## src/rtl/cpu_types_pkg.sv

```systemverilog
// Shared CPU types: memory word, RAM status and arbiter state encodings.
// ARB_STARVE_LIMIT is the default starvation bound for memory_arbiter.
package cpu_types_pkg;

    typedef logic [31:0] word_t;

    typedef enum logic [1:0] {
        FREE   = 2'd0,
        BUSY   = 2'd1,
        ACCESS = 2'd2,
        ERROR  = 2'd3
    } ramstate_t;

    typedef enum logic [1:0] {
        IDLE = 2'd0,
        IGNT = 2'd1,
        DGNT = 2'd2
    } arb_state_t;

    localparam int ARB_STARVE_LIMIT = 4;

endpackage

```

## src/rtl/arb_starve_counter.sv

```systemverilog
// Saturating counter of consecutive data grants taken while an instruction
// fetch waits; only built when ARB_STARVE_GUARD_EN is defined.
module arb_starve_counter #(
    parameter int LIMIT = 4
) (
    input  logic CLK,
    input  logic RST,
    input  logic inc,
    input  logic clr,
    output logic sat
);

    localparam int CW = (LIMIT < 1) ? 1 : $clog2(LIMIT + 1);
    localparam logic [CW-1:0] LIMIT_C = CW'(LIMIT);

    logic [CW-1:0] count;

    always_ff @(posedge CLK or posedge RST) begin
        if (RST) begin
            count <= '0;
        end else if (clr) begin
            count <= '0;
        end else if (inc && (count != LIMIT_C)) begin
            count <= count + 1'b1;
        end
    end

    assign sat = (count == LIMIT_C);

endmodule

```

## src/rtl/memory_arbiter.sv

```systemverilog
// Two-port (instruction/data) arbiter onto a single RAM port; data has priority.
// Define ARB_STARVE_GUARD_EN to bound how long an instruction fetch can starve.
module memory_arbiter
    import cpu_types_pkg::*;
#(
    parameter int STARVE_LIMIT = ARB_STARVE_LIMIT
) (
    input  logic      CLK,
    input  logic      RST,
    input  logic      iREN,
    input  word_t     iaddr,
    input  logic      dREN,
    input  logic      dWEN,
    input  word_t     daddr,
    input  word_t     dstore,
    output logic      iwait,
    output logic      dwait,
    output word_t     iload,
    output word_t     dload,
    output logic      ramREN,
    output logic      ramWEN,
    output word_t     ramaddr,
    output word_t     ramstore,
    input  word_t     ramload,
    input  ramstate_t ramstate
);

    arb_state_t state, next_state;

    logic dreq;
    logic ram_done;
    logic starve_force;

    assign dreq     = dREN | dWEN;
    assign ram_done = (ramstate == ACCESS) || (ramstate == ERROR);

`ifdef ARB_STARVE_GUARD_EN
    logic starve_sat;
    logic starve_inc;
    logic starve_clr;

    assign starve_force = iREN & starve_sat;
    assign starve_inc   = (state == IDLE) && (next_state == DGNT) && iREN;
    assign starve_clr   = (state == IDLE) &&
                          ((next_state == IGNT) || ((next_state == DGNT) && !iREN));

    arb_starve_counter #(
        .LIMIT (STARVE_LIMIT)
    ) u_starve (
        .CLK (CLK),
        .RST (RST),
        .inc (starve_inc),
        .clr (starve_clr),
        .sat (starve_sat)
    );
`else
    logic unused_starve_limit;

    assign unused_starve_limit = ^STARVE_LIMIT;
    assign starve_force        = 1'b0;
`endif

    always_ff @(posedge CLK or posedge RST) begin
        if (RST) begin
            state <= IDLE;
        end else begin
            state <= next_state;
        end
    end

    always_comb begin
        next_state = state;
        case (state)
            IDLE: begin
                if (starve_force)  next_state = IGNT;
                else if (dreq)     next_state = DGNT;
                else if (iREN)     next_state = IGNT;
            end
            // ERROR also ends the grant so the requester re-arbitrates from IDLE
            IGNT: if (!iREN || ram_done) next_state = IDLE;
            DGNT: if (!dreq || ram_done) next_state = IDLE;
            default: next_state = IDLE;
        endcase
    end

    always_comb begin
        ramREN   = 1'b0;
        ramWEN   = 1'b0;
        ramaddr  = '0;
        ramstore = '0;
        iload    = '0;
        dload    = '0;
        iwait    = iREN;
        dwait    = dreq;
        case (state)
            IGNT: begin
                ramREN  = iREN;
                ramaddr = iaddr;
                if (ramstate == ACCESS) begin
                    iwait = 1'b0;
                    iload = ramload;
                end
            end
            DGNT: begin
                // a write wins over a simultaneous read
                ramWEN   = dWEN;
                ramREN   = dREN & ~dWEN;
                ramaddr  = daddr;
                ramstore = dstore;
                if (ramstate == ACCESS) begin
                    dwait = 1'b0;
                    dload = ramload;
                end
            end
            default: ;
        endcase
    end

endmodule

```

## config.mk

```make
export PLATFORM = ihp-sg13g2
export DESIGN_NAME = memory_arbiter
export DESIGN_NICKNAME = d
export VERILOG_FILES = /design/src/rtl/cpu_types_pkg.sv /design/src/rtl/arb_starve_counter.sv /design/src/rtl/memory_arbiter.sv
export SDC_FILE = /design/constraint.sdc
export NUM_CORES = 1
export LEC_CHECK = 0
export ABC_AREA = 1
export BUFFER_PORTS_ARGS = -buffer_cell sg13g2_buf_2
export CAP_MARGIN = 25
export CORE_MARGIN = 22
export CORE_UTILIZATION = 29
export DETAILED_ROUTE_END_ITERATION = 12
export PLACE_DENSITY = 0.91
export REMOVE_ABC_BUFFERS = 1
export SETUP_SLACK_MARGIN = 0.4
export SYNTH_ARGS = -nofsm -noshare
export SYNTH_HDL_FRONTEND = slang
export SYNTH_SLANG_ARGS = --single-unit
```

## constraint.sdc

```tcl
create_clock -name CLK -period 0.9 [get_ports CLK]
set_input_delay 0.045 -clock CLK [delete_from_list [all_inputs] [get_ports CLK]]
set_output_delay 0.045 -clock CLK [all_outputs]
set_load 0.01 [all_outputs]
```

### Word level (Yosys, flattened, before mapping)

Cells that the tools add are included.

* memory bits (read-only): 0
* flip-flop bits (word level): 2
* memory bits (writable): 0
* bits in latches: 0
* output and inout port bits: 132
* memories kept: 0

* div/mod/pow operators: 0
* multiply operators: 0
* $add $sub $neg: 0
* bitwise logic cells: 3
* reductions and logical operators: 7
* eq/ne operators: 7
* shift operators: 0
* mux-type cells: 16
* magnitude comparators: 0

Operator list (count)
* 32-bit 2-to-1 mux: 4
* 32-bit case mux with 2 select lines: 1
* 2-bit 2-to-1 mux: 4
* 2-bit == test (second input constant): 3
* 2-bit case mux with 3 select lines: 1
* 1-bit 2-to-1 mux: 5
* 2-bit inequality test (second input constant): 2
* 1-bit logical OR: 3
* 3-bit inequality test (second input constant): 1
* 3-bit AND reduction: 1
* 2-bit by 1-bit == test with 1-bit output (second input constant): 1
* 1-bit zero test: 2
* 2-bit zero test: 1
* 1-bit case mux with 2 select lines: 1
* 1-bit AND: 1
* 1-bit NOT: 1
* 1-bit OR: 1

### Depth between registers and ports, before layout

Gate-level depths: netlist (run 1).

* word-level depth: 5
* gate-level depth with buffers: 8
* mapped depth without buffers: 8

### Worst setup path before layout (run 1)

No wires, ideal clock.

* kind: reg2out
* from: register state[0]
* to: output port iload[10]
* setup slack: 110 ps
* stages on the path, launching flop included: 8
* arrival time: 745 ps
* cell sequence: dfrbpq_1 -> inv_1 -> nor2_1 -> inv_2 -> nor2_1 -> inv_1 -> buf_4 -> nor2_1

* longest elaborated chain between the ends: 2

RTL lines
* from (decl): line memory_arbiter.sv:28 `arb_state_t state, next_state;`
* from (signal assigned): line memory_arbiter.sv:67 `state <= next_state;`
* 2-bit by 1-bit == test with 1-bit output: line memory_arbiter.sv:95 `case (state)`
* 32-bit 2-to-1 mux: line memory_arbiter.sv:95
* to (decl): line memory_arbiter.sv:18 `output word_t iload,`

No other way between the ends.

### Worst setup path in the final report (run 1)

* from: register state[0]
* to: output port ramstore[17]

* longest elaborated chain between the ends: 2

RTL lines
* 2-bit == test: line memory_arbiter.sv:95
* 32-bit 2-to-1 mux: line memory_arbiter.sv:95
* to (decl): line memory_arbiter.sv:23 `output word_t ramstore,`

No other way between the ends.

==> results of run 1 <==
routing by layer:
| metal | track usage | share of wire | wire (um) |
|---|---|---|---|
| Metal5 | 0 | 0 | 0 |
| Metal4 | 0 | 0.040 | 665 |
| Metal3 | 0.154 | 0.37 | 6150 |
| Metal2 | 0.320 | 0.59 | 9700 |
worst max path at each step:
stage	end	cells past startpoint	start
6_report	ramstore[17]	8	state[0]
4_1_cts	dload[21]	8	state[0]
3_3_place_gp	ramaddr[27]	7	state[0]
2_1_floorplan	dload[0]	6	state[1]
3_5_place_dp	iload[13]	8	state[1]
5_1_grt	ramstore[10]	8	state[0]
cell usage after synthesis:
| master | n | area, um2 |
|---|---|---|
| inv_1 | 71 | 386 |
| nor2_1 | 70 | 508 |
| nand2_1 | 42 | 305 |
| o21ai_1 | 33 | 299 |
| nor2b_1 | 32 | 290 |
| buf_1 | 9 | 65.3 |
| inv_2 | 4 | 29.0 |
| buf_2 | 3 | 27.2 |
| buf_4 | 3 | 43.5 |
| dfrbpq_1 | 2 | 98.0 |
| nand3_1 | 2 | 18.1 |
| nand4_1 | 2 | 21.8 |
| nor2_2 | 2 | 21.8 |
| nand2b_1 | 1 | 9.07 |
| nor3_1 | 1 | 9.07 |
area by class of cell:
class | instances | area, um2
Clock buffer | 3 | 43.5
Fill cell | 262 | 1270
Inverter | 75 | 428
Multi-Input combinational cell | 185 | 1780
Sequential cell | 2 | 99.8
Timing Repair Buffer | 321 | 3490
logic make-up after synthesis:
logic type	count (synthesis)
flip-flops	2
AND/OR/NAND/NOR	152
buffers and inverters	90
AO/OA/AOI/OAI	33
power by group:
| group | switching (mW) | total (mW) | internal [mW] |
|---|---|---|---|
| clock network | 0.0433 | 0.164 | 0.121 |
| logic | 1.70 | 3.81 | 2.11 |
| registers | 0.0246 | 0.187 | 0.162 |
per-stage QoR:
stage	util	setup slack, ns	area (um2)	cells
3_5_place_dp	0.665	-0.128	4730	559
4_1_cts	0.768	-0.103	5460	575
3_3_place_gp	0.664	-0.0114	4720	558
2_1_floorplan	-	-0.455	2000	262
5_1_grt	0.822	-0.224	5840	586
6_report	0.822	-0.175	5840	586
what timing repair did:
item	CTS	global route
gates resized for setup	104	45
endpoints found under the setup margin	134	134
setup buffers	13	11
gates cloned	0	0
pin swaps	7	3
==> run_results.csv, run 1 <==
group,metric,value,unit
cells_and_area,layout_common_cells,"274 x buf_2, 70 x inv_1, 46 x nor2_1",
floorplan,io_pins,267,
logic_synthesis,synth.distinct_cells,15,
route,routedWlPerCell,28.2,um
route,ant_nets,0,
timing,fin_crit,1.07,ns
floorplan,nWellTaps,0,
setup_path,crit_arrival,1.03,ns
run,maxCapViolCount,0,
placement,port_buffers,266,
route,dr.pass1.iters,4,
route,vias_per_cell,4.82,
logic_synthesis,synth_mux_area_frac,0,
floorplan,rows,22,
logic_synthesis,synth-simple-area-share,0.555,
logic_synthesis,syn_inst,277,
timing,finalHoldViolations,0,
cells_and_area,drive_gt1_frac,0.679,
pwr,vdd_drop_max,10400,uV
cells_and_area,syn_to_final_growth,174,%
global_routing,grt_pass1_wl,20600,um
pwr,finalPower,4.16,mW
logic_synthesis,synth_compound_area_frac,0.140,
pwr,powerDensity,712,nW/um2
placement,hpwl,12900,um
global_routing,grt_max_degree,9,
setup_path,path_max_fanout,8,
setup_path,path_cells,"buf_2 -> nor2_2 -> inv_2 -> buf_8 -> buf_8 -> buf_16 -> nor2b_1 -> buf_2",
cts,clkSinkCount,2,
cts,cts_root_buf,"buf_4",
floorplan,start_util,0.300,
logic_synthesis,synth_comb_area_leader,"simple AND/OR/NAND/NOR gates",
timing,fmax,930,MHz
cts,path_clk_slew,0.02,ns
logic_synthesis,synth-xor-area-share,0,
cts,cts_buffer_depth,2,
cells_and_area,antenna_cells,0,
cells_and_area,largest_register_ffs,2,
timing,setup_tns,-12.84,ns
floorplan,die_area,16800,um2
floorplan,dieHeight,130,um
floorplan,die_w,130,um
timing,timing.hold.ws,0.120,ns
timing,post-route-period-util,1.19,
pwr,power.leakage,158,nW
setup_path,r2r_end,"state[0]",
cells_and_area,regMostFlops,"state",
global_routing,antenna_found_initial,0,
hold_path,hp-class,"in -> async",
cells_and_area,layout.nets,723,
cells_and_area,largest_registers,"state x2",
setup_path,critical-path-top-delay-family,"buffers and inverters",
setup_path,critPathMaxStageDelay,0.17,ns
logic_synthesis,ys_seq_area_frac,0.0460,
timing,setup_violations,133,
timing,max_slew_margin,0.945,
timing,rsz0062_at_grt,"true",
timing,maxSlewViolCount,0,
setup_path,path_buf_inv,6,
cts,cts_tree,"done",
cells_and_area,layout_commonest_cell,"buf_2",
setup_path,rr_worst_depth,10,
status,violations,"negative setup slack",
route,first_iter_violations,157,
global_routing,grt_pass1_vias,2479,
logic_synthesis,ys_ff_latch,2,
floorplan,core-area,7110,um2
route,routed_wl,16500,um
setup_path,critPathKind,"reg -> out",
cts,cts_hold_buf,0,
cts,h-tree-depth,1,
logic_synthesis,synthesis.area,2130,um2
cts,numCtsBuffers,3,
timing,drv_fanout,0,
route,drc,0,
timing,worst_clock_skew,0.000400,ns
setup_path,ff2ff_setup_slack,-0.09,ns
setup_path,end_kind,"output pin",
timing,worst_slack,-0.175,ns
route,via_count,2827,
setup_path,start_kind,"flip-flop",
setup_path,slowest_stage,"dfrbpq_1",
cts,insertion_delay,0.15,ns
setup_path,worstPathRequired,0.85,ns
placement,gp_congestion,0.650,
status,outcome,"finished, violations left",
timing,tightest_slew,0.139,ns
logic_synthesis,avgSynthCellArea,7.70,um2
setup_path,worstReg2RegStart,"state[0]",
logic_synthesis,yosys_warnings,1,
global_routing,globalRouteOverflowTotal,0,
global_routing,grt_usage,0.113,
Note: power is estimated with default switching activity, not from simulation.
==> run 2: changes to the inputs <==
--- a/config.mk
+++ b/config.mk
@@ -7,13 +7,11 @@
 export LEC_CHECK = 0
 export ABC_AREA = 1
 export BUFFER_PORTS_ARGS = -buffer_cell sg13g2_buf_2
-export CAP_MARGIN = 25
 export CORE_MARGIN = 22
 export CORE_UTILIZATION = 29
 export DETAILED_ROUTE_END_ITERATION = 12
 export PLACE_DENSITY = 0.91
 export REMOVE_ABC_BUFFERS = 1
-export SETUP_SLACK_MARGIN = 0.4
 export SYNTH_ARGS = -nofsm -noshare
 export SYNTH_HDL_FRONTEND = slang
 export SYNTH_SLANG_ARGS = --single-unit
==> run_results.csv, run 2 (synthesis gave the netlist of run 1 again) <==
group,metric,value,unit
timing,worst_slack,-0.254,ns
hold_path,hp-class,"in -> reg",
floorplan,nWellTaps,0,
setup_path,critPathKind,"reg -> out",
route,metal2_length,9760,um
cells_and_area,fill_cells,256,
timing,setup_violations,133,
pwr,powerDensity,715,nW/um2
floorplan,rows,22,
cts,cts_root_buf,"buf_4",
timing,post-route-period-util,1.28,
timing,fin_crit,1.15,ns
route,drc,0,
global_routing,grt_usage,0.113,
cts,cts_tree,"done",
timing,fmax,867,MHz
cells_and_area,utilization,0.819,
timing,timing.hold.ws,0.129,ns
setup_path,path_max_fanout,8,
route,first_iter_violations,161,
route,routedWlPerCell,28.3,um
pwr,power_frac_comb,0.917,
route,routed_wl,16500,um
global_routing,grtUsagemetal2,0.318,
placement,hpwl,12900,um
placement,gp_congestion,0.650,
global_routing,globalRouteOverflowTotal,0,
floorplan,start_util,0.300,
timing,tightest_slew,0.184,ns
cells_and_area,largest_register_ffs,2,
timing,worst_clock_skew,0.0000556,ns
pwr,power.leakage,159,nW
cts,cts_buffer_depth,2,
cts,insertion_delay,0.15,ns
cells_and_area,layout_common_cells,"274 x buf_2, 70 x inv_1, 47 x nor2_1",
timing,drv_fanout,0,
floorplan,core-area,7110,um2
pwr,switching_power,1.77,mW
cells_and_area,layout.nets,720,
status,outcome,"finished, violations left",
route,dr.pass1.iters,4,
global_routing,grt_use_metal4,0,
global_routing,grt_max_degree,9,
global_routing,grt_pass1_vias,2484,
cts,path_clk_slew,0.02,ns
status,violations,"negative setup slack",
cells_and_area,drive_gt1_frac,0.683,
pwr,vdd_drop_max,11700,uV
cells_and_area,largest_registers,"state x2",
route,via_count,2825,
global_routing,top_usage_layer,"Metal2",
floorplan,die_w,130,um
route,wl_metal3,6070,um
setup_path,worstPathRequired,0.85,ns
global_routing,antenna_found_initial,0,
timing,rsz0062_at_grt,"true",
cts,cts_hold_buf,0,
setup_path,crit_arrival,1.11,ns
cells_and_area,antenna_cells,0,
setup_path,start_kind,"flip-flop",
route,wl_metal4,646,um
timing,maxSlewViolCount,0,
timing,max_slew_margin,0.927,
pwr,swShare,0.424,
pwr,p_int,2.40,mW
floorplan,die_area,16800,um2
run,maxCapViolCount,0,
cts,numCtsBuffers,3,
setup_path,end_kind,"output pin",
cells_and_area,syn_to_final_growth,173,%
floorplan,dieHeight,130,um
route,vias_per_cell,4.85,
pwr,p_seq_frac,0.045,
cts,h-tree-depth,1,
placement,port_buffers,266,
pwr,p_clk_frac,0.038,
global_routing,metal3_usage,0.155,
cells_and_area,layout_commonest_cell,"buf_2",
timing,finalHoldViolations,0,
cts,clkSinkCount,2,
global_routing,grt_pass1_wl,20600,um
floorplan,io_pins,267,
cells_and_area,regMostFlops,"state",
route,ant_nets,0,
placement,place_ws,-0.128,ns
run 2: repair_timing:
action / CTS / global route
pin swaps: 7 / 3
setup buffers: 13 / 11
cloned: 0 / 0
endpoints found under the setup margin: 127 / 133
gates resized for setup: 102 / 52
run 2: power by group through the flow:
stage | registers (mW) | clock network (mW) | logic [mW]
after floorplan | 0.173 | 0 | 0.914
after global placement | 0.172 | 0 | 2.31
after detailed placement | 0.175 | 0 | 2.38
after CTS | 0.185 | 0.163 | 3.24
after global routing | 0.190 | 0.169 | 4.00
final | 0.187 | 0.160 | 3.82
run 2: layout make-up:
class                      count  area [um2]  area share
timing repair buffer         318        3470       0.596
multi-input combinational    185        1780       0.306
inverter                      75         428      0.0735
clock buffer                   3        43.5     0.00748
sequential                     2        99.8      0.0171
run 2: critical path: stages (launching register included):
cell	delay, ns
dfrbpq_1	0.19
buf_2	0.09
nor2_2	0.10
inv_2	0.06
buf_8	0.10
buf_16	0.08
buf_16	0.08
nor2b_1	0.12
buf_2	0.13
run 2: layer usage:
metal,vias to the layer above,part of all wire
Metal1,1402,-
Metal2,1315,0.59
Metal3,108,0.37
Metal4,0,0.039
Metal5,-,0
run 2: through the flow:
| step | TNS [ns] | instances | area [um2] | total power [mW] |
|---|---|---|---|---|
| 6_report | -15.67 | 583 | 5820 | 4.16 |
| 5_1_grt | -22.03 | 583 | 5820 | 4.35 |
| 4_1_cts | -7.14 | 575 | 5440 | 3.59 |
| 3_5_place_dp | -1.83 | 559 | 4730 | 2.55 |
| 3_3_place_gp | -0.0135 | 558 | 4720 | 2.49 |
| 2_1_floorplan | -28.16 | 262 | 2000 | 1.09 |
run 2: worst paths after layout:
| path | slack (ns) | startpoint | to | cells past startpoint |
|---|---|---|---|---|
| max in group asynchronous | 0.74 | RST | state[1] | 2 |
| worst max register to register | -0.08 | state[0] | state[1] | 10 |
| min in group asynchronous | 0.14 | RST | state[1] | 2 |
| worst min-delay path | 0.13 | iREN | state[0] | 3 |
| worst max-delay path | -0.25 | state[0] | ramstore[13] | 8 |
| worst min register to register | 0.40 | state[1] | state[1] | 3 |
==> run 3: changes to the inputs <==
--- a/config.mk
+++ b/config.mk
@@ -12,6 +12,7 @@
 export DETAILED_ROUTE_END_ITERATION = 12
 export PLACE_DENSITY = 0.91
 export REMOVE_ABC_BUFFERS = 1
+export SKIP_LAST_GASP = 1
 export SYNTH_ARGS = -nofsm -noshare
 export SYNTH_HDL_FRONTEND = slang
 export SYNTH_SLANG_ARGS = --single-unit
==> run_results.csv, run 3 (synthesis gave the netlist of run 1 again) <==
group,metric,value,unit
setup_path,critPathKind,"reg -> out",
cts,cts_tree,"done",
cells_and_area,largest_registers,"state x2",
global_routing,grt_pass1_vias,2491,
cells_and_area,largest_register_ffs,2,
cells_and_area,antenna_cells,0,
cells_and_area,layout.nets,722,
route,dr.pass1.iters,4,
cells_and_area,register_area,99.8,um2
cts,path_clk_slew,0.02,ns
cts,cts_hold_buf,0,
timing,drv_fanout,0,
timing,fin_crit,1.06,ns
timing,finalHoldViolations,0,
global_routing,antenna_found_initial,0,
timing,post-route-period-util,1.18,
run,maxCapViolCount,0,
route,wl_metal4,776,um
timing,maxSlewViolCount,0,
timing,worst_slack,-0.164,ns
route,ant_nets,0,
setup_path,path_max_fanout,8,
status,violations,"negative setup slack",
cells_and_area,syn_to_final_growth,173,%
floorplan,nWellTaps,0,
cells_and_area,drive_gt1_frac,0.680,
route,routedWlPerCell,28.1,um
timing,tightest_slew,0.145,ns
pwr,vdd_drop_max,6970,uV
cts,clkSinkCount,2,
timing,max_slew_margin,0.942,
pwr,powerDensity,709,nW/um2
cts,h-tree-depth,1,
hold_path,hp-class,"in -> async",
route,metal2_length,9540,um
route,wl_metal3,6100,um
placement,hpwl,12900,um
global_routing,globalRouteOverflowTotal,0,
cells_and_area,fill_cells,261,
pwr,power.leakage,159,nW
cts,insertion_delay,0.15,ns
status,outcome,"finished, violations left",
floorplan,start_util,0.300,
route,dr.max_layer_used,"Metal4",
floorplan,io_pins,267,
global_routing,grt_max_degree,9,
timing,rsz0062_at_grt,"true",
pwr,p_clk_frac,0.040,
timing,fmax,940,MHz
placement,placed_area,4730,um2
timing,setup_tns,-12.45,ns
placement,dp_cells,559,
cts,numCtsBuffers,3,
placement,gp_congestion,0.650,
timing,worst_clock_skew,0.0000371,ns
cts,cts_root_buf,"buf_4",
cells_and_area,fin_cells,585,
setup_path,path_cells,"buf_2 -> nor2_2 -> inv_2 -> buf_8 -> buf_16 -> buf_16 -> nor2b_1 -> buf_2",
floorplan,dieHeight,130,um
cells_and_area,layout_common_cells,"273 x buf_2, 70 x inv_1, 45 x nor2_1",
setup_path,start_kind,"flip-flop",
global_routing,grt_usage,0.113,
cells_and_area,layout_commonest_cell,"buf_2",
pwr,p_int,2.35,mW
floorplan,die_area,16800,um2
floorplan,rows,22,
setup_path,worstPathRequired,0.85,ns
route,vias_per_cell,4.90,
setup_path,slowest_stage,"dfrbpq_1",
timing,setup_violations,133,
setup_path,end_kind,"output pin",
cells_and_area,utilization,0.819,
pwr,p_seq_frac,0.045,
pwr,swShare,0.429,
floorplan,die_w,130,um
cells_and_area,regMostFlops,"state",
route,drc,0,
pwr,power_frac_comb,0.915,
route,routed_wl,16400,um
floorplan,core-area,7110,um2
timing,timing.hold.ws,0.124,ns
pwr,switching_power,1.77,mW
route,via_count,2866,
cells_and_area,multi_input_area,1790,um2
placement,port_buffers,266,
global_routing,grt_pass1_wl,20500,um
setup_path,critPathMaxStageDelay,0.17,ns
cells_and_area,final_area,5820,um2
setup_path,crit_arrival,1.02,ns
route,first_iter_violations,180,
cts,cts_buffer_depth,2,
run 3: power by group through the flow:
| stage | Combinational (mW) | Clock [mW] | Sequential, mW |
|---|---|---|---|
| after floorplan | 0.914 | 0 | 0.173 |
| after global placement | 2.31 | 0 | 0.172 |
| after detailed placement | 2.38 | 0 | 0.175 |
| after CTS | 3.22 | 0.163 | 0.185 |
| after global routing | 3.96 | 0.175 | 0.188 |
| final | 3.78 | 0.165 | 0.185 |
run 3: critical path, delay by kind of cell (launching register included):
| family | cells | cell delay (ns) |
|---|---|---|
| buffers and inverters | 6 | 0.52 |
| and+or+nand+nor | 2 | 0.18 |
| DFF | 1 | 0.17 |
run 3: cell type report:
cell class / count / share of cell area
repair buffers: 320 / 0.595
multi-input cells: 185 / 0.307
inverters: 75 / 0.0736
flip-flops and latches: 2 / 0.0172
clock buffers: 3 / 0.00749
run 3: worst paths after layout:
kind	start	end	slack [ns]	depth (start not counted)
max in group asynchronous	RST	state[1]	0.76	2
min in group CLK	iREN	state[0]	0.15	3
worst min-delay path	RST	state[1]	0.12	2
worst min register to register	state[1]	state[1]	0.42	3
worst max-delay path	state[0]	ramstore[19]	-0.16	8
worst max register to register	state[0]	state[1]	-0.06	10
run 3: repair_timing:
action,4_1_cts,5_1_grt
gates cloned,0,0
setup buffers,13,14
resized for setup,98,54
pin swaps,7,3
setup endpoints to repair,127,133
run 3: metal layers:
layer / track usage / vias up
Metal5: 0 / -
Metal4: 0.00109 / 0
Metal3: 0.155 / 137
Metal2: 0.314 / 1322
Metal1: - / 1407
run 3: per-stage QoR:
| stage | setup slack (ns) | power, mW |
|---|---|---|
| final | -0.164 | 4.13 |
| after global routing | -0.211 | 4.32 |
| after CTS | -0.103 | 3.57 |
| after detailed placement | -0.128 | 2.55 |
| after global placement | -0.0114 | 2.49 |
| after floorplan | -0.455 | 1.09 |
